## src/rtl/imm_pkg.sv

```systemverilog
// Shared format codes and LEGv8 opcode constants for the immediate extender.
package imm_pkg;

    typedef enum logic [2:0] {
        FMT_R   = 3'd0,
        FMT_I   = 3'd1,
        FMT_D   = 3'd2,
        FMT_B   = 3'd3,
        FMT_CB  = 3'd4,
        FMT_IW  = 3'd5,
        FMT_ILL = 3'd6
    } imm_fmt_e;

    // D-format loads/stores, opcode in [31:21]
    localparam logic [10:0] OP_LDUR  = 11'b11111000010;
    localparam logic [10:0] OP_STUR  = 11'b11111000000;
    // CB-format, opcode in [31:24]
    localparam logic [7:0]  OP_CBZ   = 8'b10110100;
    localparam logic [7:0]  OP_CBNZ  = 8'b10110101;
    // B-format, opcode in [31:26]
    localparam logic [5:0]  OP_B     = 6'b000101;
    localparam logic [5:0]  OP_BL    = 6'b100101;
    // IW-format MOVZ, opcode in [31:23]
    localparam logic [8:0]  OP_MOVZ  = 9'b110100101;
    // I-format, opcode in [31:22]
    localparam logic [9:0]  OP_ADDI  = 10'b1001000100;
    localparam logic [9:0]  OP_SUBI  = 10'b1101000100;
    localparam logic [9:0]  OP_ADDIS = 10'b1011000100;
    localparam logic [9:0]  OP_SUBIS = 10'b1111000100;
    // R-format shifts carry a shamt field
    localparam logic [10:0] OP_LSL   = 11'b11010011011;
    localparam logic [10:0] OP_LSR   = 11'b11010011010;
    // R-format register ops with no immediate
    localparam logic [10:0] OP_ADD   = 11'b10001011000;
    localparam logic [10:0] OP_ADDS  = 11'b10101011000;
    localparam logic [10:0] OP_SUB   = 11'b11001011000;
    localparam logic [10:0] OP_SUBS  = 11'b11101011000;
    localparam logic [10:0] OP_AND   = 11'b10001010000;
    localparam logic [10:0] OP_ANDS  = 11'b11101010000;
    localparam logic [10:0] OP_ORR   = 11'b10101010000;
    localparam logic [10:0] OP_EOR   = 11'b11001010000;
    localparam logic [10:0] OP_BR    = 11'b11010110000;
    localparam logic [10:0] OP_MUL   = 11'b10011011000;
    localparam logic [10:0] OP_DIV   = 11'b10011010110;

    // True for R-format opcodes whose immediate is simply zero
    function automatic logic is_r_plain(input logic [10:0] op);
        return (op == OP_ADD)  || (op == OP_ADDS) || (op == OP_SUB) ||
               (op == OP_SUBS) || (op == OP_AND)  || (op == OP_ANDS) ||
               (op == OP_ORR)  || (op == OP_EOR)  || (op == OP_BR) ||
               (op == OP_MUL)  || (op == OP_DIV);
    endfunction

endpackage

```

## src/rtl/imm_decode_comb.sv

```systemverilog
// Combinational LEGv8 format classifier and immediate extender.
module imm_decode_comb
    import imm_pkg::*;
#(
    parameter int WORD     = 64,
    parameter bit BR_SCALE = 1'b0,
    parameter bit FLAG_ILL = 1'b1
) (
    input  logic [31:0]     i_instr,
    output logic [WORD-1:0] o_imm,
    output imm_fmt_e        o_fmt,
    output logic            o_illegal
);

    logic [WORD-1:0] w_sext_d;
    logic [WORD-1:0] w_sext_cb;
    logic [WORD-1:0] w_sext_b;
    logic [63:0]     w_movz;
    logic            w_unused;

    // Branch scaling is applied after sign extension so the sign survives the shift
    function automatic logic [WORD-1:0] br_scale(input logic [WORD-1:0] v);
        return BR_SCALE ? {v[WORD-3:0], 2'b00} : v;
    endfunction

    assign w_sext_d  = {{(WORD-9){i_instr[20]}},  i_instr[20:12]};
    assign w_sext_cb = {{(WORD-19){i_instr[23]}}, i_instr[23:5]};
    assign w_sext_b  = {{(WORD-26){i_instr[25]}}, i_instr[25:0]};
    // hw field selects a 16-bit lane; a 64-bit scratch holds every lane before truncation
    assign w_movz    = {48'd0, i_instr[20:5]} << {i_instr[22:21], 4'b0000};
    // Destination register field never contributes to an immediate
    assign w_unused  = ^i_instr[4:0];

    // First matching format wins; anything unmatched falls through as illegal
    always_comb begin
        o_imm     = '0;
        o_fmt     = FMT_ILL;
        o_illegal = FLAG_ILL;
        if (i_instr[31:21] == OP_LDUR || i_instr[31:21] == OP_STUR) begin
            o_imm     = w_sext_d;
            o_fmt     = FMT_D;
            o_illegal = 1'b0;
        end else if (i_instr[31:24] == OP_CBZ || i_instr[31:24] == OP_CBNZ) begin
            o_imm     = br_scale(w_sext_cb);
            o_fmt     = FMT_CB;
            o_illegal = 1'b0;
        end else if (i_instr[31:26] == OP_B || i_instr[31:26] == OP_BL) begin
            o_imm     = br_scale(w_sext_b);
            o_fmt     = FMT_B;
            o_illegal = 1'b0;
        end else if (i_instr[31:23] == OP_MOVZ) begin
            o_imm     = WORD'(w_movz);
            o_fmt     = FMT_IW;
            o_illegal = 1'b0;
        end else if (i_instr[31:22] == OP_ADDI  || i_instr[31:22] == OP_SUBI ||
                     i_instr[31:22] == OP_ADDIS || i_instr[31:22] == OP_SUBIS) begin
            o_imm     = {{(WORD-12){1'b0}}, i_instr[21:10]};
            o_fmt     = FMT_I;
            o_illegal = 1'b0;
        end else if (i_instr[31:21] == OP_LSL || i_instr[31:21] == OP_LSR) begin
            o_imm     = {{(WORD-6){1'b0}}, i_instr[15:10]};
            o_fmt     = FMT_R;
            o_illegal = 1'b0;
        end else if (is_r_plain(i_instr[31:21])) begin
            o_fmt     = FMT_R;
            o_illegal = 1'b0;
        end
    end

endmodule

```

## src/rtl/imm_extend_pipe.sv

```systemverilog
// Registered immediate extender: one-entry output stage with valid/ready and flush.
module imm_extend_pipe
    import imm_pkg::*;
#(
    parameter int WORD      = 64,
    parameter int INSTR_LEN = 32,
    parameter bit BR_SCALE  = 1'b0,
    parameter bit FLAG_ILL  = 1'b1
) (
    input  logic                 clk,
    input  logic                 rst_n,
    input  logic                 in_valid,
    output logic                 in_ready,
    input  logic [INSTR_LEN-1:0] in_instr,
    input  logic                 flush,
    output logic                 out_valid,
    input  logic                 out_ready,
    output logic [WORD-1:0]      out_imm,
    output logic [2:0]           out_fmt,
    output logic                 out_illegal
);

    logic            r_valid;
    logic [WORD-1:0] r_imm;
    imm_fmt_e        r_fmt;
    logic            r_illegal;

    logic [WORD-1:0] w_imm;
    imm_fmt_e        w_fmt;
    logic            w_illegal;
    logic            w_accept;

    imm_decode_comb #(
        .WORD     (WORD),
        .BR_SCALE (BR_SCALE),
        .FLAG_ILL (FLAG_ILL)
    ) u_decode (
        .i_instr   (in_instr),
        .o_imm     (w_imm),
        .o_fmt     (w_fmt),
        .o_illegal (w_illegal)
    );

    // Empty or draining stage can take a new instruction; flush squashes the accept
    assign in_ready = !r_valid || out_ready;
    assign w_accept = in_valid && in_ready && !flush;

    // Valid bit: flush beats accept, accept beats drain
    always_ff @(posedge clk or negedge rst_n) begin
        if (!rst_n) begin
            r_valid <= 1'b0;
        end else if (flush) begin
            r_valid <= 1'b0;
        end else if (w_accept) begin
            r_valid <= 1'b1;
        end else if (out_ready) begin
            r_valid <= 1'b0;
        end
    end

    // Payload changes only on accept, so a stalled entry stays stable
    always_ff @(posedge clk or negedge rst_n) begin
        if (!rst_n) begin
            r_imm     <= '0;
            r_fmt     <= FMT_R;
            r_illegal <= 1'b0;
        end else if (w_accept) begin
            r_imm     <= w_imm;
            r_fmt     <= w_fmt;
            r_illegal <= w_illegal;
        end
    end

    assign out_valid   = r_valid;
    assign out_imm     = r_imm;
    assign out_fmt     = r_fmt;
    assign out_illegal = r_illegal;

endmodule
```

## config.mk

```make
export PLATFORM = ihp-sg13g2
export DESIGN_NAME = imm_extend_pipe
export DESIGN_NICKNAME = d
export VERILOG_FILES = /design/src/rtl/imm_pkg.sv /design/src/rtl/imm_decode_comb.sv /design/src/rtl/imm_extend_pipe.sv
export SDC_FILE = /design/constraint.sdc
export NUM_CORES = 1
export LEC_CHECK = 0
export BUFFER_PORTS_ARGS = -buffer_cell sg13g2_buf_2
export CORE_MARGIN = 18
export CORE_UTILIZATION = 54
export DETAILED_ROUTE_END_ITERATION = 10
export PLACE_DENSITY = 0.82
export SLEW_MARGIN = 20
export SYNTH_ARGS = -nofsm -noshare
export SYNTH_HDL_FRONTEND = slang
export SYNTH_HIERARCHICAL = 1
export SYNTH_SLANG_ARGS = --single-unit
```

## constraint.sdc

```tcl
create_clock -name clk -period 1.5 [get_ports clk]
set_input_delay 0.225 -clock clk [delete_from_list [all_inputs] [get_ports clk]]
set_output_delay 0.225 -clock clk [all_outputs]
set_load 0.02 [all_outputs]
```

## ihp-sg13g2_excerpts/config.mk

```make
# Excerpt of ihp-sg13g2/config.mk
# The design's config.mk overrides what is set with ?=.
export DONT_USE_CELLS += \
sg13g2_lgcp_1 \
sg13g2_sighold \
sg13g2_slgcp_1 \
sg13g2_dfrbp_2
export CORE_MARGIN ?= 17.5
export PLACE_DENSITY ?= 0.65
export MIN_ROUTING_LAYER    ?= Metal2
export MAX_ROUTING_LAYER    ?= Metal5
```

## ihp-sg13g2_excerpts/tech.lef

```lef
# Excerpt of ihp-sg13g2/lef/sg13g2_tech.lef
LAYER Metal2
  TYPE ROUTING ;
  DIRECTION VERTICAL ;
  PITCH 0.48 ;
  WIDTH 0.20 ;
END Metal2
LAYER Metal3
  TYPE ROUTING ;
  DIRECTION HORIZONTAL ;
  PITCH 0.42 ;
  WIDTH 0.20 ;
END Metal3
LAYER Metal4
  TYPE ROUTING ;
  DIRECTION VERTICAL ;
  PITCH 0.48 ;
  WIDTH 0.20 ;
END Metal4
LAYER Metal5
  TYPE ROUTING ;
  DIRECTION HORIZONTAL ;
  PITCH 0.42 ;
  WIDTH 0.20 ;
END Metal5
# Excerpt of ihp-sg13g2/lef/sg13g2_stdcell.lef
SITE CoreSite
  CLASS CORE ;
  SIZE 0.48 BY 3.78 ;
END CoreSite
```

## ihp-sg13g2_excerpts/setRC.tcl

```tcl
# Excerpt of ihp-sg13g2/setRC.tcl
# Resistance in kohm and capacitance in pF, per um of wire. Final timing uses extracted values instead.
set_layer_rc -layer Metal2 -resistance 2.53519E-03 -capacitance 1.69121E-04
set_layer_rc -layer Metal3 -resistance 1.54329E-03 -capacitance 1.82832E-04
set_layer_rc -layer Metal4 -resistance 6.31424E-04 -capacitance 1.66454E-04
set_layer_rc -layer Metal5 -resistance 6.84051E-04 -capacitance 8.57431E-05
set_wire_rc -signal -resistance 2.07259E-03 -capacitance 1.73072E-04
set_wire_rc -clock -resistance 2.48603E-03 -capacitance 1.44812E-04
```

## ihp-sg13g2_excerpts/cells.lib

```liberty
/* Excerpt of the cell library that the flow read, with its values unchanged. Cells: for some kinds
   of gate, the type with the most instances after synthesis (run 1). It also covers part of the
   worst setup path after synthesis (run 1). Some of that path's arcs have their delay table, with
   only the index points near the path's slews and loads. Of an arc's conditions, only those that
   set its delay on the path are kept. The other tables are samples, cut to their first index
   points. Other cells, attributes and tables are omitted. */
/* ihp-sg13g2/lib/sg13g2_stdcell_typ_1p20V_25C.lib */
library (sg13g2_stdcell_typ_1p20V_25C) {
  delay_model : table_lookup;
  capacitive_load_unit (1,pf);
  leakage_power_unit : "1pW";
  time_unit : "1ns";
  voltage_unit : "1V";
  input_threshold_pct_fall : 50;
  input_threshold_pct_rise : 50;
  nom_temperature : 25;
  nom_voltage : 1.2;
  output_threshold_pct_fall : 50;
  output_threshold_pct_rise : 50;
  slew_lower_threshold_pct_fall : 20;
  slew_lower_threshold_pct_rise : 20;
  slew_upper_threshold_pct_fall : 80;
  slew_upper_threshold_pct_rise : 80;
  operating_conditions (sg13g2_stdcell_typ_1p20V_25C) {
    process : 1;
    temperature : 25;
    voltage : 1.2;
  }
  power_lut_template (POWER_7x7ds1) {
    variable_1 : input_transition_time;
    variable_2 : total_output_net_capacitance;
  }
  lu_table_template (TIMING_DELAY_7x7ds1) {
    variable_1 : input_net_transition;
    variable_2 : total_output_net_capacitance;
  }
  power_lut_template (passive_POWER_7x1ds1) {
    variable_1 : input_transition_time;
  }
  cell (sg13g2_a21o_1) {
    area : 12.7008;
    cell_leakage_power : 158.296;
    pin (X) {
      direction : "output";
      function : "((A1*A2)+B1)";
      max_capacitance : 0.3;
      timing () {
        related_pin : "A2";
        timing_sense : positive_unate;
        timing_type : combinational;
        when : "!B1";
        cell_rise (TIMING_DELAY_7x7ds1) {
          index_1 ("0.0186, 0.0966");
          index_2 ("0.001, 0.0234");
          values ( \
            "0.0846909, 0.155278", \
            "0.117911, 0.188922" \
          );
        }
      }
    }
    pin (A1) {
      direction : "input";
      capacitance : 0.00271758;
      rise_capacitance : 0.00270998;
      fall_capacitance : 0.00272519;
    }
    pin (A2) {
      direction : "input";
      capacitance : 0.00280734;
      rise_capacitance : 0.00285139;
      fall_capacitance : 0.00276328;
    }
    pin (B1) {
      direction : "input";
      capacitance : 0.00263163;
      rise_capacitance : 0.00269596;
      fall_capacitance : 0.00256731;
    }
  }
  cell (sg13g2_buf_8) {
    area : 23.5872;
    cell_leakage_power : 692.69;
    pin (X) {
      direction : "output";
      function : "A";
      max_capacitance : 2.4;
      timing () {
        related_pin : "A";
        timing_sense : positive_unate;
        timing_type : combinational;
        cell_rise (TIMING_DELAY_7x7ds1) {
          index_1 ("0.0186, 0.0966, 0.174");
          index_2 ("0.001, 0.1872");
          values ( \
            "0.0558704, 0.128711", \
            "0.0936785, 0.167695", \
            "0.118276, 0.194256" \
          );
        }
      }
    }
    pin (A) {
      direction : "input";
      capacitance : 0.00856578;
      rise_capacitance : 0.00870885;
      fall_capacitance : 0.00842272;
    }
  }
  cell (sg13g2_dfrbpq_1) {
    area : 48.9888;
    cell_leakage_power : 510.516;
    pin (Q) {
      direction : "output";
      function : "IQ";
      max_capacitance : 0.3;
    }
    pin (CLK) {
      direction : "input";
      capacitance : 0.00276968;
      rise_capacitance : 0.00296935;
      fall_capacitance : 0.00253673;
      internal_power () {
        rise_power (passive_POWER_7x1ds1) {
          index_1 ("0.0186, 0.0966");
          values ( \
            "0.0110468, 0.0106605" \
          );
        }
      }
    }
    pin (D) {
      direction : "input";
      capacitance : 0.00141962;
      rise_capacitance : 0.00140953;
      fall_capacitance : 0.00142972;
    }
    pin (RESET_B) {
      direction : "input";
      capacitance : 0.00508666;
      rise_capacitance : 0.00509659;
      fall_capacitance : 0.00507838;
    }
    ff (IQ,IQN) {
      clear : "RESET_B'";
      clocked_on : "CLK";
      next_state : "D";
    }
  }
  cell (sg13g2_mux2_1) {
    area : 18.144;
    cell_leakage_power : 246.339;
    pin (X) {
      direction : "output";
      function : "(!S*A0)+(S*A1)";
      max_capacitance : 0.3;
      internal_power () {
        related_pin : "S";
        rise_power (POWER_7x7ds1) {
          index_1 ("0.0186, 0.0966");
          index_2 ("0.001, 0.0234, 0.039");
          values ( \
            "0.00907677, 0.00945737, 0.00948487", \
            "0.00898543, 0.00934673, 0.00940513" \
          );
        }
      }
    }
    pin (A0) {
      direction : "input";
      capacitance : 0.00278055;
      rise_capacitance : 0.00282301;
      fall_capacitance : 0.00273808;
    }
    pin (A1) {
      direction : "input";
      capacitance : 0.00288461;
      rise_capacitance : 0.0029269;
      fall_capacitance : 0.00284232;
    }
    pin (S) {
      direction : "input";
      capacitance : 0.00505031;
      rise_capacitance : 0.00509659;
      fall_capacitance : 0.00500403;
    }
  }
  cell (sg13g2_mux2_2) {
    area : 19.9584;
    pin (X) {
      direction : "output";
      function : "(!S*A0)+(S*A1)";
      max_capacitance : 0.6;
      timing () {
        related_pin : "A1";
        timing_sense : positive_unate;
        timing_type : combinational;
        cell_rise (TIMING_DELAY_7x7ds1) {
          index_1 ("0.0186, 0.0966, 0.174");
          index_2 ("0.001, 0.0468");
          values ( \
            "0.0843377, 0.16754", \
            "0.120523, 0.205087", \
            "0.146316, 0.233833" \
          );
        }
      }
    }
    pin (A0) {
      direction : "input";
      capacitance : 0.00277208;
      rise_capacitance : 0.00281155;
      fall_capacitance : 0.0027326;
    }
    pin (A1) {
      direction : "input";
      capacitance : 0.00287527;
      rise_capacitance : 0.00291488;
      fall_capacitance : 0.00283566;
    }
    pin (S) {
      direction : "input";
      capacitance : 0.00504218;
      rise_capacitance : 0.0050886;
      fall_capacitance : 0.00499575;
    }
  }
  cell (sg13g2_nand2_1) {
    area : 7.2576;
    cell_leakage_power : 81.2456;
    pin (Y) {
      direction : "output";
      function : "!(A*B)";
      max_capacitance : 0.3;
    }
    pin (A) {
      direction : "input";
      capacitance : 0.00288593;
      rise_capacitance : 0.00292764;
      fall_capacitance : 0.00284422;
    }
    pin (B) {
      direction : "input";
      capacitance : 0.00297812;
      rise_capacitance : 0.00309603;
      fall_capacitance : 0.0028602;
    }
  }
  cell (sg13g2_nand4_1) {
    area : 10.8864;
    pin (Y) {
      direction : "output";
      function : "!(A*B*C*D)";
      max_capacitance : 0.3;
      timing () {
        related_pin : "B";
        timing_sense : negative_unate;
        timing_type : combinational;
        cell_fall (TIMING_DELAY_7x7ds1) {
          index_1 ("0.0186, 0.0966, 0.174");
          index_2 ("0.001, 0.0234");
          values ( \
            "0.0712232, 0.249198", \
            "0.0971045, 0.281225", \
            "0.115536, 0.311595" \
          );
        }
      }
    }
    pin (A) {
      direction : "input";
      capacitance : 0.00287103;
      rise_capacitance : 0.00290247;
      fall_capacitance : 0.00283958;
    }
    pin (B) {
      direction : "input";
      capacitance : 0.00301034;
      rise_capacitance : 0.00310698;
      fall_capacitance : 0.00291369;
    }
    pin (C) {
      direction : "input";
      capacitance : 0.00302907;
      rise_capacitance : 0.00313842;
      fall_capacitance : 0.00291972;
    }
    pin (D) {
      direction : "input";
      capacitance : 0.00299934;
      rise_capacitance : 0.00312127;
      fall_capacitance : 0.00287742;
    }
  }
  cell (sg13g2_nor2_2) {
    area : 10.8864;
    pin (Y) {
      direction : "output";
      function : "!(A+B)";
      max_capacitance : 0.3;
      timing () {
        related_pin : "A";
        timing_sense : negative_unate;
        timing_type : combinational;
        cell_rise (TIMING_DELAY_7x7ds1) {
          index_1 ("0.174, 0.3294");
          index_2 ("0.001, 0.0234, 0.039");
          values ( \
            "0.0745904, 0.16073, 0.209575", \
            "0.0886413, 0.198483, 0.254663" \
          );
        }
      }
    }
    pin (A) {
      direction : "input";
      capacitance : 0.00580332;
      rise_capacitance : 0.0057576;
      fall_capacitance : 0.00584904;
    }
    pin (B) {
      direction : "input";
      capacitance : 0.00560432;
      rise_capacitance : 0.00575112;
      fall_capacitance : 0.00545751;
    }
  }
}
```

Word-level counts from Yosys, hierarchy flattened
Index checks and enable logic that the tools add are counted.

Register bits: 69. Bits of input ports: 37.

Eq/ne operators: 24. Shift-type cells: 1. Mux-type cells: 23. Reductions and logical operators: 23.

Operators by type and width (count): 2-to-1 mux 64 bit (5); equality test 11 bit (second input constant) (15); left shift 16 x 6 -> 64 bit (1); equality test 10 bit (second input constant) (4); 2-to-1 mux 3 bit (7); logical OR 1 bit (18); equality test 8 bit (second input constant) (2); 2-to-1 mux 1 bit (10); equality test 9 bit (second input constant) (1); equality test 6 x 3 -> 1 bit (second input constant) (1); equality test 6 bit (second input constant) (1); 2-to-1 mux 6 bit (1); nonzero test 3 bit (1); logical AND 1 bit (2); zero test 1 bit (2).

Depth between registers and ports, before layout
Gate-level depths: netlist (run 1).

Depth in word-level cells: 18. Depth in mapped cells: 9. Depth with buffers taken out: 6.

Hierarchy
Netlist (run 1), hierarchy kept.

Modules (own cells, without submodules): imm_extend_pipe (instances 1, cells an instance 150, area an instance 4929.7 um2); imm_decode_comb (instances 1, cells an instance 197, area an instance 2022.5 um2).

Least setup slack after synthesis (run 1)
No wires, ideal clock.

Kind: input to register. Start: input in_instr[28]. End: register r_imm[58] (netlist: out_imm[58]). Library setup time: 0.118 ns. Arrival time: 1.183 ns. Setup slack: 0.199 ns. Stages on the path: 8. Buffers on the path: 2. Cells stage by stage: nor2b_2 nand4_1 nor2_2 and3_1 buf_8 buf_8 a21o_1 mux2_2.

Word-level cells in the longest chain between the ends: 5. Elaborated cells on any way between the ends: 14. Those cells by class: eq/ne: 7; mux: 4; reduce/logical: 3.

Ends and longest elaborated chain: start, declared (line imm_extend_pipe.sv:14) `input logic [INSTR_LEN-1:0] in_instr,`; equality test 9 bit (tied with other cells) (line imm_decode_comb.sv:51) `end else if (i_instr[31:23] == OP_MOVZ) begin`; 2-to-1 mux 64 bit / logical OR 1 bit (equally long branches) (line imm_decode_comb.sv:51, imm_decode_comb.sv:47); 2-to-1 mux 64 bit (line imm_decode_comb.sv:47) `end else if (i_instr[31:26] == OP_B || i_instr[31:26] == OP_BL) begin`; 2-to-1 mux 64 bit (line imm_decode_comb.sv:43) `end else if (i_instr[31:24] == OP_CBZ || i_instr[31:24] == OP_CBNZ) begin`; 2-to-1 mux 64 bit * (line imm_decode_comb.sv:39) `if (i_instr[31:21] == OP_LDUR || i_instr[31:21] == OP_STUR) begin`; named net w_imm[58] (line imm_extend_pipe.sv:28) `logic [WORD-1:0] w_imm;`; end signal, assigned (line imm_extend_pipe.sv:68) `r_imm <= w_imm;`; end, declared (line imm_extend_pipe.sv:24) `logic [WORD-1:0] r_imm;`.

Mark *: on every way through the listed nets, which the timed path passes. The rest lies on a longest branch. A chain may end at the register's enable or synchronous reset.

Worst setup path in the final report (run 1)
Start: input flush. End: register r_imm[18] (netlist: out_imm[18]).

Word-level cells in the longest chain between the ends: 2.

Ends and longest elaborated chain: start, declared (line imm_extend_pipe.sv:15) `input logic flush,`; zero test 1 bit (line imm_extend_pipe.sv:46) `assign w_accept = in_valid && in_ready && !flush;`; logical AND 1 bit (line imm_extend_pipe.sv:46).

Every way passes these cells.

Use of the excerpt's cells after synthesis (run 1)
Cells by type: dfrbpq_1 (count 69, total area 3380.2 um2); mux2_1 (count 61, total area 1106.8 um2); nand2_1 (count 48, total area 348.4 um2); a21o_1 (count 40, total area 508.0 um2); buf_8 (count 12, total area 283.0 um2); mux2_2 (count 8, total area 159.7 um2); nand4_1 (count 8, total area 87.1 um2); nor2_2 (count 1, total area 10.9 um2); other types (24) (count 100, total area 1068.1 um2); all cells (count 347, total area 6952.2 um2).

Slew, load and delay along the worst setup path after synthesis (run 1)
No wires, ideal clock.

Kind: input to register. Input arrival: 0.2250 ns.

Arc by arc: nor2b_2 (arc B_N -> Y, transitions rise -> rise, slew at the input 0.0000 ns, fanout 3, load capacitance 0.0094 pF, cell delay 0.0942 ns); nand4_1 (arc B -> Y, transitions rise -> fall, slew at the input 0.0569 ns, fanout 5, load capacitance 0.0211 pF, cell delay 0.2462 ns); nor2_2 (arc A -> Y, transitions fall -> rise, slew at the input 0.2603 ns, fanout 4, load capacitance 0.0103 pF, cell delay 0.1237 ns); and3_1 (arc C -> X, transitions rise -> rise, slew at the input 0.0877 ns, fanout 1, load capacitance 0.0087 pF, cell delay 0.1548 ns); buf_8 (arc A -> X, transitions rise -> rise, slew at the input 0.0542 ns, fanout 7, load capacitance 0.0258 pF, cell delay 0.0829 ns); buf_8 (arc A -> X, transitions rise -> rise, slew at the input 0.0279 ns, fanout 10, load capacitance 0.0285 pF, cell delay 0.0712 ns); a21o_1 (arc A2 -> X, transitions rise -> rise, slew at the input 0.0280 ns, fanout 1, load capacitance 0.0029 pF, cell delay 0.0948 ns); mux2_2 (arc A1 -> X, transitions rise -> rise, slew at the input 0.0292 ns, fanout 1, load capacitance 0.0014 pF, cell delay 0.0900 ns).

Arrival time: 1.1827 ns. Data required time: 1.3822 ns. Setup slack: 0.1995 ns.

==> metrics, run 1 <==
Worst Hold Depth=3; crit path capture=out_imm[18]; CP startpoint kind=input port; core area=12370 um^2; CP Data Arrival Time=about 1.4 ns; dpl ws=-0.003911 ns; max-fanout violation count=1; area delta synth->final=20.46%; actual slew at the worst max-slew pin=0.2717 ns; warnings from Yosys=4; endpoints failing setup=0; Worst R2R End=out_imm[18]; gpl congestion=0.5349; DR pass1 iterations=4; count of cell types in the netlist=32; nature of the critical path endpoint=flip-flop; max frequency=822.1 MHz; port bufs=106; HP Class=input port to flip-flop; R2R Path Start=out_valid; vias per cell=6.466; Seq pwr share=60.4%; die width=149.5 um; count leader, synth=dfrbpq_1; reg-to-reg setup timing slack=0.45 ns; Final ANT Viol Nets=0; Worst Path Max Fanout=8; critical path type=input port to flip-flop; initial antenna violation count=0; Area contributors post-synth=dfrbpq_1 49%, mux2_1 16%, a21o_1 7.3%, nand2_1 5.0%, buf_8 4.1%; final period utilization=81.09%; ANT cells=0; die height=149.5 um; Worst Slack Setup Final=0.2837 ns; Initial Util=56.23%; syn avg cell area=20.04 um^2; GRT Residual Overflow=0; Max Cap Viol=0; Yosys top cell by area=dfrbpq_1; failing checks=max-fanout violations; #FFs+latches synth=approximately 70; CTS tree=built; r2r worst-path depth=4; Pint=around 3.5 mW; Max IR drop VDD=13110 uV; Clk pwr share=31.9%; Total Wirelength=approximately 16 mm; first-pass GRT wire length=23.61 mm; run status=finished, violations left; Reg clk slew, reported paths=0.03 ns; Clock Sinks=69; vias after detailed routing=3272; HPWL Detailed=approximately 12 mm; vias in the first global route=approximately 3200; area share of the largest cell type after synthesis=48.62%; Sw Ratio=around 17%; Seq/Total Area, Yosys=48.62%; DRT iter0 DRCs=289; Core Util, Final=67.73%; CP Launch Point=flush; num tapcells=0; H-tree depth=4; Final #Nets=roughly 530; most common library cells after synthesis=69 x dfrbpq_1, 61 x mux2_1, 48 x nand2_1; min cycle time layout=between 1 and 1.5 ns; FP Rows=29; most used flip-flop cell after synthesis=dfrbpq_1; Comb pwr share=7.7%; worst skew pair latency=roughly 0.34 ns; Total Routing Usage GR=around a tenth; P_sw=0.7132 mW; root buf cell=buf_4; RSZ-0062 raised after global routing=false; DRC violations left=0; Leakage=about 300 nW; total CTS buffers=17; Syn Std Cell Area=6953 um^2; die outline area=22340 um^2; max-slew violation count=0; Ports=~110; WL/cell=about 31 um; share of post-route cells with drive strength above 1=30.24%; Setup Skew=0.005427 ns; Net Count, Synth=384; Cell Pwr Density=a little over 500 nW/um^2; Cells after Synth=347; Worst slew margin=89.16%; largest net degree at the start of global routing=17; Hold Violations, Final=0; Critical Path RT=1.72 ns; CTS Buffer Depth=2
sequential cells by signal, indices dropped and copies added, names as in the netlist:
signal,count
out_imm,64
out_illegal,1
out_fmt,3
out_valid,1
worst min-delay path by stage:
stage | from | endpoint | slack (ns)
after floorplan | flush | out_valid | 0.28
after global placement | out_valid | out_valid | 0.30
after detailed placement | out_imm[17] | out_imm[17] | 0.31
after CTS | in_valid | out_valid | 0.05
after global routing | in_valid | out_valid | 0.05
final | in_valid | out_valid | 0.06
power groups by stage:
stage / Clock [mW] / Combinational [mW] / Sequential [mW]
after floorplan: 0 / 0.160 / 2.60
after global placement: 0 / 0.319 / 2.58
after detailed placement: 0 / 0.325 / 2.58
after CTS: 1.37 / 0.328 / 2.55
after global routing: 1.45 / 0.350 / 2.55
final: 1.35 / 0.326 / 2.55
metrics by stage:
step                 TNS (ns)  hold slack, ns  instances  total power, mW  cell area (um^2)
floorplan                   0          0.2777        347            2.761              6953
global placement            0          0.2990        477            2.897              7907
detailed placement  -0.003911          0.3085        477            2.903              7907
CTS                         0         0.04671        506            4.248              8375
global route                0         0.04937        506            4.354              8375
finish                      0         0.06041        506            4.229              8375
placed cells by master (no fill, tap or decap), drive strengths merged, types with 8 or more instances in the layout:
| cell type | instances |
|---|---|
| a21o | 40 |
| inv | 18 |
| nand4 | 8 |
| nand2 | 48 |
| nand3 | 14 |
| a22oi | 16 |
| buf | 174 |
| dfrbpq | 69 |
| mux2 | 69 |
| nor2 | 8 |
cell type report:
class                           count  area (um^2)
Clock buffer                       17        391.9
Clock inverter                     11        59.88
Fill cell                         588         3990
Inverter                            7        38.10
Multi-Input combinational cell    244         3019
Sequential cell                    69         3380
Timing Repair Buffer              158         1486
critical path, stage by stage:
cell and delay (ns):
dlygate4sd3_1 0.36, buf_2 0.08, nor2b_1 0.05, and2_1 0.24, buf_1 0.26, mux2_1 0.21
routing by layer:
metal / wire, um / global-route usage (%) / vias to the layer above
Metal1: - / - / 1602
Metal2: 7962 / 24.98 / 1498
Metal3: 6815 / 15.19 / 166
Metal4: 996 / 0.02075 / 6
Metal5: 50 / 0 / -
kinds of logic (layout without fill, tap and decap cells):
kind of cell	Yosys count	after routing	synth area share, %
compound gates	66	66	11.19
buf+inv	34	193	7.960
flops	69	69	48.62
mux	69	69	18.22
simple gates	109	109	14.01
what timing repair did:
action | 4_1_cts | 5_1_grt
setup buffers | 0 | 0
hold buffers | 1 | 0
hold endpoints to repair | 1 | 0
endpoints found under the setup margin | 0 | 0
resized for setup | 0 | 0
No activity file was read; power rests on OpenSTA's default activity.
==> inputs of run 2 (changes only) <==
Clock period 1.5 ns to 1.2 ns, I/O delays scaled along.
==> run 2 against run 1 <==
The run still ends with max-fanout violations unresolved. Clock skew is 0.00099 ns higher. Non-clock buffer count up 31. First-iteration DRC count decreased by 18%. Sequential share of layout area fell by 1.8 points. Worst setup slack worse by 0.21 ns. Clock-buffer cell count did not move. Clock power rose by 24%. Via count grew 5.5%. Cell count increased by 6.1%. Hold slack worse by 0.031 ns. Combinational power is 32% higher. Die area is the same. Critical path type unchanged. Highest routed layer unchanged.
==> metrics, run 2 (same netlist as run 1, synthesis figures left out) <==
run status=finished, violations left; failing checks=max-fanout violations; Tot Pwr=5.302 mW (+25%); Total Wirelength=16.32 mm (+3.1%); FP Rows=29 (unchanged); vias after detailed routing=3453 (+5.5%); max-fanout violation count=1 (unchanged); vias per cell=6.430 (-0.56%); Pint=4.408 mW (+25%); CP Data Arrival Time=1.34 ns (-0.09 ns); vias in the first global route=3466 (+7.1%); P_sw=0.8945 mW (+25%); num tapcells=0 (unchanged); postcts setup bufs=0 (unchanged); area of the multi-input gates=3019 um^2 (unchanged); WL/cell=30.39 um (-2.8%); Final ANT Viol Nets=0 (unchanged); Worst slew margin=90.68% (+1.5 points); critical path type=input port to flip-flop; Cell Pwr Density=604.8 nW/um^2 (+20%); HP Class=input port to flip-flop; DR pass1 iterations=5 (+1); dpl ws=-0.1793 ns (-0.1754 ns); first-pass GRT wire length=24.34 mm (+3.1%); Total Routing Usage GR=10.04% (+0.27 points); final period utilization=93.50%; HPWL Detailed=12.85 mm (+4.7%); ANT cells=0 (unchanged); root buf cell=buf_4; GRT Residual Overflow=0 (unchanged); Clk pwr share=31.7% (-0.2 points); endpoints failing setup=0 (unchanged); largest net degree at the start of global routing=17 (unchanged); Reg clk slew, reported paths=0.03 ns (about the same); Filler cells=552 (-6.1%); Final #Nets=565 (+5.8%); Clock Sinks=69 (unchanged); most common cell after layout, fill and taps aside=buf_2; Max Cap Viol=0 (unchanged); CP startpoint kind=input port; max frequency=891.2 MHz; core area=12370 um^2 (unchanged); Critical Path RT=1.41 ns (-0.31 ns); actual slew at the worst max-slew pin=0.2338 ns (-0.03792 ns); Comb pwr share=8.1% (+0.4 points); gpl congestion=0.5427 (+1.5%); Setup Skew=0.006413 ns (+0.0009861 ns); max-slew violation count=0 (unchanged); Ports=107 (unchanged); total CTS buffers=17 (unchanged); Sw Ratio=16.87% (about the same); Hold Violations, Final=0 (unchanged); Max IR drop VDD=10110 uV (-23%); min cycle time layout=1.122 ns; RSZ-0062 raised after global routing=false; number of flip-flops in the largest register=64 (unchanged); worst skew pair latency=0.33 ns (about the same); FF+latch area=3380 um^2 (unchanged); commonest cells after routing, fill and taps aside=129 x buf_2, 69 x dfrbpq_1, 61 x mux2_1; die outline area=22340 um^2 (unchanged); initial antenna violation count=0 (unchanged); port bufs=106 (unchanged); CTS tree=built; CTS Buffer Depth=2 (unchanged); H-tree depth=4 (unchanged); area delta synth->final=26.10%; die height=149.5 um (unchanged); DRT iter0 DRCs=236 (-18%); Seq pwr share=60.2% (-0.2 points); Worst Path Max Fanout=8 (unchanged); WHS=0.02952 ns (-0.03089 ns); Initial Util=56.23% (unchanged); die width=149.5 um (unchanged); Worst Slack Setup Final=0.07795 ns (-0.2057 ns); Leakage=296.7 nW (-4.0%); share of post-route cells with drive strength above 1=32.77% (+2.5 points); nature of the critical path endpoint=flip-flop; DRC violations left=0 (unchanged)
==> run 2: cell count changes in the layout (fill, tap and decap cells not counted) <==
cell	change
buf_1	+8
buf_4	+3
buf_8	+5
buf_16	+1
buf_2	+14
==> run 2: metrics by stage <==
step                      cells  util [%]  instance area, um^2  setup TNS, ns
final                       537     70.90                 8767              0
after global routing        537     70.90                 8767              0
after CTS                   537     70.89                 8765              0
after detailed placement    508     67.10                 8297         -8.657
after global placement      507     67.04                 8290         -5.921
after floorplan             347         -                 7027        -0.8208
==> run 2: repair_timing <==
item,4_1_cts,5_1_grt
endpoints found under the hold margin,1,0
setup endpoints to repair,0,8
hold buffers,1,0
gates resized for setup,0,1
==> run 2: routing by layer <==
layer | part of all wire [%] | up-vias | GRT usage [%] | wire, um
Metal1 | - | 1670 | - | -
Metal2 | 49 | 1610 | 24.83 | 8072
Metal3 | 44 | 168 | 16.16 | 7237
Metal4 | 5.9 | 5 | 0.1245 | 961
Metal5 | 0.30 | - | 0 | 49
==> run 2: final timing paths <==
| path | from | end | slack, ns | cells past startpoint |
|---|---|---|---|---|
| setup / recovery | flush | out_imm[26] | 0.08 | 8 |
| hold / removal | in_valid | out_valid | 0.03 | 3 |
| setup reg to reg | out_valid | out_imm[26] | 0.21 | 6 |
| hold reg to reg | out_valid | out_valid | 0.31 | 2 |
| max in group asynchronous | rst_n | out_imm[61] | 0.73 | 3 |
| min in group asynchronous | rst_n | out_imm[33] | 0.10 | 1 |
==> run 2: power by group through the flow <==
stage                     registers, mW  clock network [mW]  logic, mW
after CTS                          3.19                1.70      0.428
after global placement             3.22                   0      0.416
after detailed placement           3.22                   0      0.425
after floorplan                    3.25                   0      0.201
final                              3.19                1.68      0.430
after global routing               3.19                1.82      0.458
==> run 2: critical path, stage by stage <==
cell	delay (ns)
dlygate4sd3_1	0.36
buf_2	0.08
nor2b_1	0.05
and2_1	0.14
buf_8	0.11
buf_2	0.08
buf_2	0.14
mux2_1	0.18
==> run 2: final cells by class <==
class	count	area share (%)
repair buffers	189	21.42
inverters	7	0.4346
clock buffers	17	4.470
clock inverters	11	0.6829
multi-input cells	244	34.44
flip-flops and latches	69	38.56
==> inputs of run 3 (changes only) <==
Settings changed: ABC_AREA from default to 1, CORE_UTILIZATION 54 to 55, SLEW_MARGIN 20 to 5.
==> run 3 against run 2 <==
The run still ends with max-fanout violations unresolved. First-iteration DRC count rose by 78%. Clock skew barely moved. Critical path depth is 1 lower. Clock-buffer cell count unchanged. Critical endpoint is now out_imm[4]. Highest routed layer unchanged.
==> metrics, run 3 <==
WP buf/inv=4 (-1); GRT Residual Overflow=0 (unchanged); Final #Nets=842 (+49%); largest net degree at the start of global routing=17 (unchanged); total CTS buffers=17 (unchanged); critical path cell sequence=dlygate4sd3_1, buf_2, nor2_1, buf_1, buf_1, nand3_1, nand2_1; most common library cells after synthesis=277 x nand2_1, 120 x nand3_1, 69 x dfrbpq_1; root buf cell=buf_4; Ports=107 (unchanged); critical path type=input port to flip-flop; gpl congestion=0.5762 (+6.2%); DR pass1 iterations=5 (unchanged); post-synthesis xor/xnor area fraction=0% (unchanged); count of cell types in the netlist=18 (-44%); CTS tree=built; run status=finished, violations left; DRT iter0 DRCs=420 (+78%); Design Area, Final=9794 um^2 (+12%); die height=153.6 um (+2.7%); max-fanout violation count=1 (unchanged); Cell Pwr Density=547.5 nW/um^2 (-9.5%); area share of the largest cell type after synthesis=44.47% (-4.1 points); warnings from Yosys=4 (unchanged); cell mode on critical path=buf_1; CP startpoint kind=input port; simple-gate share of the synthesized area=47.34% (+33 points); cell family with most CP delay=buffers and inverters; nature of the critical path endpoint=flip-flop; min cycle time layout=1.125 ns (+0.002994 ns); Critical Path RT=1.42 ns (about the same); Hold Violations, Final=0 (unchanged); actual slew at the worst max-slew pin=0.3079 ns (+0.07410 ns); Area contributors post-synth=dfrbpq_1 44%, nand2_1 26%, nand3_1 14%, nor2_1 2.5%, buf_1 2.4%; FF+latch area=3380 um^2 (unchanged); DRC violations left=0 (unchanged); post-synthesis compound-gate area fraction=1.552% (-9.6 points); combinational family with the most area after synthesis=simple AND/OR/NAND/NOR gates; CP Data Arrival Time=1.34 ns (about the same); Final ANT Viol Nets=0 (unchanged); Yosys top cell by area=dfrbpq_1; most common cell after layout, fill and taps aside=nand2_1; die width=153.6 um (+2.7%); max-slew violation count=0 (unchanged); syn avg cell area=12.65 um^2 (-37%); reg-to-reg setup timing slack=0.22 ns (about the same); ANT cells=0 (unchanged); worst skew pair latency=0.34 ns (about the same); Worst Hold Depth=3 (unchanged); r2r worst-path depth=6 (unchanged); Placed Area=9292 um^2 (+12%); port bufs=106 (unchanged); failing checks=max-fanout violations; worst hold start=in_valid; CP Launch Point=flush; Clock Sinks=69 (unchanged); share of post-route cells with drive strength above 1=21.01% (-12 points); commonest cells after routing, fill and taps aside=273 x nand2_1, 126 x buf_2, 120 x nand3_1; num tapcells=0 (unchanged); Worst Path Max Fanout=8 (unchanged); hold endpoint=out_valid; Tot Pwr=5.363 mW (+1.1%); mux share of post-synthesis cell area=0% (-18 points); Leakage=281.4 nW (-5.2%); FP Rows=30 (+3.4%); vias after detailed routing=4777 (+38%); HPWL Detailed=14.86 mm (+16%); count leader, synth=nand2_1; Initial Util=57.23% (+1.0 points); WL/cell=23.13 um (-24%); die outline area=23580 um^2 (+5.5%); HP Class=input port to flip-flop; Total Wirelength=18.83 mm (+15%); Cells after Synth=601 (+73%); number of flip-flops in the largest register=64 (unchanged); slowest library cell on the worst path=dlygate4sd3_1; area of the multi-input gates=3730 um^2 (+24%); Filler cells=646 (+17%); first-pass GRT wire length=29.17 mm (+20%); H-tree depth=4 (unchanged); Max Cap Viol=0 (unchanged); Seq/Total Area, Yosys=44.47% (-4.1 points); vias per cell=5.869 (-8.7%); Total Routing Usage GR=10.87% (+0.83 points); #FFs+latches synth=69 (unchanged); Slowest Stage Delay on Critical Path=0.36 ns (about the same); final period utilization=93.75% (+0.25 points); CTS Buffer Depth=2 (unchanged); max frequency=888.9 MHz (-0.27%); Worst R2R End=out_imm[4]; R2R Path Start=out_valid; Setup Skew=0.006520 ns (+0.0001070 ns); endpoints failing setup=0 (unchanged); Syn Std Cell Area=7601 um^2 (+9.3%); Worst slew margin=87.72% (-3.0 points); Reg clk slew, reported paths=0.03 ns (about the same); vias in the first global route=4577 (+32%); Net Count, Synth=638 (+66%); core area=13280 um^2 (+7.4%); initial antenna violation count=0 (unchanged); area delta synth->final=28.86%; Max IR drop VDD=14460 uV (+43%); most used flip-flop cell after synthesis=dfrbpq_1
run 3: cell count changes after synthesis, sizes merged, moves of 15 or more:
cell,before,now
inv,7,24
a22oi,16,0
nand2,48,279
buf,27,42
a21o,40,0
nand3,14,120
mux2,69,0
nor2,8,29
run 3: how the worst max path moves through the flow:
stage | endpoint | cells after the start
5_1_grt | in_ready | 4
4_1_cts | in_ready | 4
6_report | out_imm[4] | 7
2_1_floorplan | out_imm[50] | 9
3_5_place_dp | out_imm[58] | 12
3_3_place_gp | out_imm[53] | 12
run 3: stage by stage:
step / std cells / util, % / setup TNS, ns / hold slack (ns) / setup slack [ns]
2_1_floorplan: 601 / - / -0.2393 / 0.2327 / -0.01225
3_3_place_gp: 782 / 69.96 / -5.098 / 0.2751 / -0.1351
3_5_place_dp: 782 / 69.96 / -8.561 / 0.2787 / -0.1970
4_1_cts: 811 / 73.58 / 0 / 0.03167 / 0.01388
5_1_grt: 814 / 73.74 / -0.007830 / 0.03092 / -0.007830
6_report: 814 / 73.74 / 0 / 0.05078 / 0.07496
run 3: cell families (layout without fill, tap and decap cells):
logic type      count (synthesis)  count (layout)
simple gates                  453             453
flops                          69              69
buf+inv                        66             279
compound gates                 13              13
run 3: report_power, final:
group          switching, mW  internal, mW  total [mW]
Clock                  0.663          1.03        1.69
Combinational          0.293         0.161       0.454
Sequential            0.0223          3.19        3.21
Total                  0.978          4.38        5.36
run 3: what timing repair did:
item / 4_1_cts / 5_1_grt
hold buffers: 1 / 0
pin swaps: 0 / 1
setup endpoints to repair: 1 / 1
resized for setup: 4 / 0
setup buffers: 0 / 3
endpoints found under the hold margin: 1 / 0
run 3: final cells by class:
type / instances / area share [%]
inverter: 24 / 1.334
sequential: 69 / 34.51
clock buffer: 17 / 4.001
clock inverter: 11 / 0.6113
multi-input combinational: 466 / 38.09
timing repair buffer: 227 / 21.45
run 3: layer usage:
| metal | up-vias | track usage (%) | routed length, um | part of all wire, % |
|---|---|---|---|---|
| Metal4 | 2 | 0.2142 | 1240 | 6.6 |
| Metal1 | 2388 | - | - | - |
| Metal3 | 217 | 16.61 | 8025 | 43 |
| Metal2 | 2170 | 28.08 | 9542 | 51 |
| Metal5 | - | 0 | 20 | 0.11 |
run 3: worst register-to-register path: stages, from the launching register on:
cell	delay (ns)
dfrbpq_1	0.19
nand2_2	0.06
buf_1	0.07
buf_1	0.15
buf_1	0.20
nand3_1	0.13
nand2_1	0.06
